**config.mk**
```make
export PLATFORM = ihp-sg13g2
export DESIGN_NAME = audio_dac_serializer
export DESIGN_NICKNAME = d
export VERILOG_FILES = /design/src/rtl/audio_dac_serializer.sv
export SDC_FILE = /design/constraint.sdc
export NUM_CORES = 1
export LEC_CHECK = 0
export CORE_UTILIZATION = 50
export CTS_CLUSTER_DIAMETER = 50
export DETAILED_ROUTE_END_ITERATION = 16
export DONT_BUFFER_PORTS = 1
export PLACE_DENSITY = 0.68
export SYNTH_ARGS = -nofsm -noshare
export SYNTH_HDL_FRONTEND = slang
export SYNTH_SLANG_ARGS = --single-unit
```
**constraint.sdc**
```tcl
create_clock -name clk -period 2.3 [get_ports clk]
set_input_delay 0.115 -clock clk [delete_from_list [all_inputs] [get_ports clk]]
set_output_delay 0.115 -clock clk [all_outputs]
set_load 0.03 [all_outputs]
```
**src/rtl/audio_dac_serializer.sv**
```systemverilog
// I2S transmit serializer for the audio CODEC DAC path: a small stereo-pair FIFO feeding a
// shift register timed by the codec-mastered BCLK/LRCK, oversampled on the system clock.
module audio_dac_serializer #(
  parameter int DW    = 24,
  parameter int DEPTH = 4
) (
  input  logic                     clk,
  input  logic                     reset_n,
  input  logic                     write,
  input  logic [DW-1:0]            writedata_left,
  input  logic [DW-1:0]            writedata_right,
  output logic                     write_ready,
  output logic [$clog2(DEPTH):0]   fifo_count,
  output logic                     underflow,
  input  logic                     AUD_BCLK,
  input  logic                     AUD_DACLRCK,
  output logic                     AUD_DACDAT
);

  localparam int AW = $clog2(DEPTH);
  localparam int CW = AW + 1;
  localparam int BW = $clog2(DW + 1);

  // Codec clock synchronizers: [0],[1] resolve metastability, [2] is the previous sample.
  logic [2:0] bclk_sync;
  logic [2:0] lr_sync;
  logic       bclk_fall;
  logic       lr_fall;
  logic       lr_rise;

  always_ff @(posedge clk or negedge reset_n) begin
    if (!reset_n) begin
      bclk_sync <= '0;
      lr_sync   <= '0;
    end else begin
      // NOTE: sequential state uses non-blocking assignments so every flop samples pre-edge values.
      bclk_sync <= {bclk_sync[1:0], AUD_BCLK};
      lr_sync   <= {lr_sync[1:0], AUD_DACLRCK};
    end
  end

  assign bclk_fall = bclk_sync[2] & ~bclk_sync[1];
  assign lr_fall   = lr_sync[2] & ~lr_sync[1];
  assign lr_rise   = ~lr_sync[2] & lr_sync[1];

  // FIFO storage and pointers; pointers wrap naturally because DEPTH is a power of two.
  logic [DW-1:0] mem_l [DEPTH];
  logic [DW-1:0] mem_r [DEPTH];
  logic [AW-1:0] wr_ptr;
  logic [AW-1:0] rd_ptr;
  logic [CW-1:0] count_next;
  logic          push;
  logic          pop;

  assign push = write & write_ready;
  assign pop  = lr_fall & (fifo_count != '0);

  // NOTE: the sample memory has no reset; contents are only visible through a valid pop.
  always_ff @(posedge clk) begin
    if (push) begin
      mem_l[wr_ptr] <= writedata_left;
      mem_r[wr_ptr] <= writedata_right;
    end
  end

  always_comb begin
    // NOTE: default first so every path assigns count_next and no latch is inferred.
    count_next = fifo_count;
    case ({push, pop})
      2'b10:   count_next = fifo_count + 1'b1;
      2'b01:   count_next = fifo_count - 1'b1;
      default: count_next = fifo_count;
    endcase
  end

  always_ff @(posedge clk or negedge reset_n) begin
    if (!reset_n) begin
      wr_ptr      <= '0;
      rd_ptr      <= '0;
      fifo_count  <= '0;
      write_ready <= 1'b1;
    end else begin
      if (push) wr_ptr <= wr_ptr + 1'b1;
      if (pop)  rd_ptr <= rd_ptr + 1'b1;
      fifo_count  <= count_next;
      write_ready <= (count_next != CW'(DEPTH));
    end
  end

  // Serializer: LR edges load a channel, BCLK falls shift it out MSB first.
  logic [DW-1:0] shreg;
  logic [DW-1:0] held_r;
  logic [BW-1:0] bit_cnt;

  always_ff @(posedge clk or negedge reset_n) begin
    if (!reset_n) begin
      shreg      <= '0;
      held_r     <= '0;
      bit_cnt    <= '0;
      underflow  <= 1'b0;
      AUD_DACDAT <= 1'b0;
    end else begin
      underflow <= lr_fall & ~pop;
      if (lr_fall) begin
        shreg   <= pop ? mem_l[rd_ptr] : '0;
        held_r  <= pop ? mem_r[rd_ptr] : '0;
        bit_cnt <= '0;
      end else if (lr_rise) begin
        shreg   <= held_r;
        bit_cnt <= '0;
      end else if (bclk_fall) begin
        if (bit_cnt != BW'(DW)) begin
          AUD_DACDAT <= shreg[DW-1];
          shreg      <= {shreg[DW-2:0], 1'b0};
          bit_cnt    <= bit_cnt + 1'b1;
        end else begin
          AUD_DACDAT <= 1'b0;
        end
      end
    end
  end

endmodule

```
==> impl_metrics.ini <==
[yosys]
avgSynthCellArea_um2 = 27.10
ys_top_cells_by_area = dfrbpq_1, mux2_1, mux4_1
yosysWarnings = 1
synth_cell_types = 31
synth.top_cell.area_share_pct = 59.34
syn_inst = 795
ys_seq_area_share_pct = 59.34
yosys_most_used_dff = dfrbpq_1
ys_seq_elements = 261
post_synth_instance_area_um2 = 21550
yosys.area.top_type = dfrbpq_1

[cells_and_area]
final_common_cell = dfrbpq_1
n_fill_cell = 1962
drive_above_1_share_pct = 6.814
multi_input_area_um2 = 7742
utilization_pct = 61.16
final_cell_mix = dfrbpq_1, mux2_1, tiehi
register_area_um2 = 12790
nNetsFinal = 1165
area_growth_pct = 19.86
n_antenna_cell = 0

[critical_path]
cp_slowest_cell = nor3_2
cp.required_ns = 2.48
max_stage_delay_ns = 0.36
cp_max_fo = 7
path_delay_family = simple AND/OR/NAND/NOR gates
arrival_ns = 1.74
crit_type = register to register
cp_cell_sequence = nand2b_1 > nor3_2 > buf_2 > buf_1 > mux2_1
crit_buf_inv = 2
critPathCaptureType = register
start_kind = register

[floorplanning]
tap-cell-count = 0
rows = 54
fp.dieArea_um2 = 58850
core_area_um2 = 42230
initial_utilization_pct = 51.03
fp.dieH_um = 242.6
die_width_um = 242.6
pin_count = 59

[sta]
period_share_pct = 67.61
max_slew_margin_pct = 85.01
skew_ns = 0.009159
setup_viol_count_final = 0
fin_crit_ns = 1.555
slew_viol_final = 0
drv_fanout = 0
timing.final.ws_setup_ns = 0.7450
final_hold_viol_count = 0
rsz0062_at_grt = false
setup_tns_ns = 0
hold_ws_ns = 0.04830
tightest_slew_ns = 0.3758
max_freq_mhz = 643.1

[grt]
grt_pass1_vias = 7470
top_usage_layer = Metal2
grt_use_metal4_pct = 0
grt_antenna_before_repair = 0
overflow = 0
grt_use_metal3_pct = 12.92
grt_max_degree = 62
grt_pass1_wl_um = 53740
use_metal2_pct = 19.22
track_usage_pct = 7.888

[route]
wirelength_um = 34670
drc = 0
wl_per_cell_um = 30.68
vias = 6744
ant_nets = 0
via_per_inst = 5.968
first_pass_iters = 4
drt_iter0_drc = 243

[clock_tree]
cts_root_buffer = buf_8
cts_setup_buffers = 0
cts_made_buffers = 47
cts_max_level = 3
path_clk_slew_ns = 0.02
cts_tree = done
cts_sinks = 261
clk_latency_ns = 0.31
clk_path_buf_depth = 3

[power]
finalPower_w = 0.01867
p_leak_nw = 1231
power.density_nw_per_um2 = 722.9
peakVddDrop_uv = 12140

[run_status]
outcome = finished clean

[run]
maxCapViolations = 0

[placed_design]
portBuffers = 0
gp_congestion = 0.4663
post-place-ws_ns = 0.7505
place.detailed.hpwl_um = 24330

[worst_hold_path]
hold_class = primary input to register
-- cell type report --
cell class                      count  share of cell area [%]
Sequential cell                   261                   49.51
Multi-Input combinational cell    444                   29.98
Clock buffer                       54                   8.388
Timing Repair Buffer              136                   5.733
Tie cell                          192                   5.396
Inverter                           30                  0.6323
Clock inverter                     13                  0.3653
-- repair_timing --
item / 4_1_cts / 5_1_grt
hold buffers: 52 / 0
hold endpoints to repair: 255 / 0
gates resized for setup: 0 / 0
-- report_power, final --
| part | switching [W] | internal, W |
|---|---|---|
| Combinational | 0.00155 | 0.00267 |
| Clock | 0.00145 | 0.00302 |
| Sequential | 0.000872 | 0.00912 |
-- path summary, 6_finish.rpt --
kind / depth (start not counted) / end / slack (ns) / from
max: 5 / mem_r[2][17] / 0.75 / write_ready
min: 2 / wr_ptr[0] / 0.05 / write
max reg2reg: 5 / mem_r[2][17] / 0.75 / write_ready
min reg2reg: 0 / bclk_sync[1] / 0.20 / bclk_sync[0]
max in group asynchronous: 5 / held_r[12] / 0.94 / reset_n
min in group asynchronous: 2 / wr_ptr[1] / 0.47 / reset_n
-- metrics by stage --
stage | std cells | area, um2
after floorplan | 986 | 22930
after global placement | 1001 | 22640
after detailed placement | 1001 | 22640
after CTS | 1120 | 25750
after global routing | 1130 | 25830
final | 1130 | 25830
-- logic make-up after synthesis --
| logic type | share of synthesized area [%] |
|---|---|
| xor gates and xnor gates | 0.8758 |
| muxes | 28.70 |
| and+or+nand+nor | 3.688 |
| DFF | 59.34 |
| other | 0.03368 |
| AOI/OAI and AO/OA | 2.661 |
| buffers and inverters | 4.699 |
-- routing by layer --
layer,share of wire (%),vias to the layer above,routed length [um]
Metal5,0,-,0
Metal3,45,52,15450
Metal1,-,3632,-
Metal2,55,3060,18970
Metal4,0.73,0,252
-- worst register-to-register path, stage by stage, from the launching register on --
cell and delay [ns]:
dfrbpq_1 0.19, nand2b_1 0.22, nor3_2 0.36, buf_2 0.21, buf_1 0.24, mux2_1 0.22
-- synthesized netlist by cell type, types with 3 or more instances --
| master | n |
|---|---|
| a21oi_1 | 4 |
| a22oi_1 | 47 |
| and2_1 | 4 |
| buf_1 | 11 |
| buf_16 | 3 |
| buf_2 | 22 |
| buf_4 | 12 |
| buf_8 | 11 |
| dfrbpq_1 | 261 |
| inv_1 | 30 |
| mux2_1 | 240 |
| mux4_1 | 48 |
| nand2_1 | 28 |
| nand2b_1 | 3 |
| nand3_1 | 28 |
| nor2_1 | 7 |
| nor3_1 | 4 |
| nor3_2 | 3 |
| o21ai_1 | 3 |
| xnor2_1 | 7 |
| xor2_1 | 6 |
-- flip-flops by register name (all words and copies together), names as in the netlist --
| name | flops |
|---|---|
| AUD_DACDAT | 1 |
| bclk_sync | 3 |
| bit_cnt | 5 |
| fifo_count | 3 |
| held_r | 24 |
| lr_sync | 3 |
| mem_l | 96 |
| mem_r | 96 |
| rd_ptr | 2 |
| shreg | 24 |
| underflow | 1 |
| wr_ptr | 2 |
| write_ready | 1 |
Note: power is estimated with default switching activity, not from simulation.
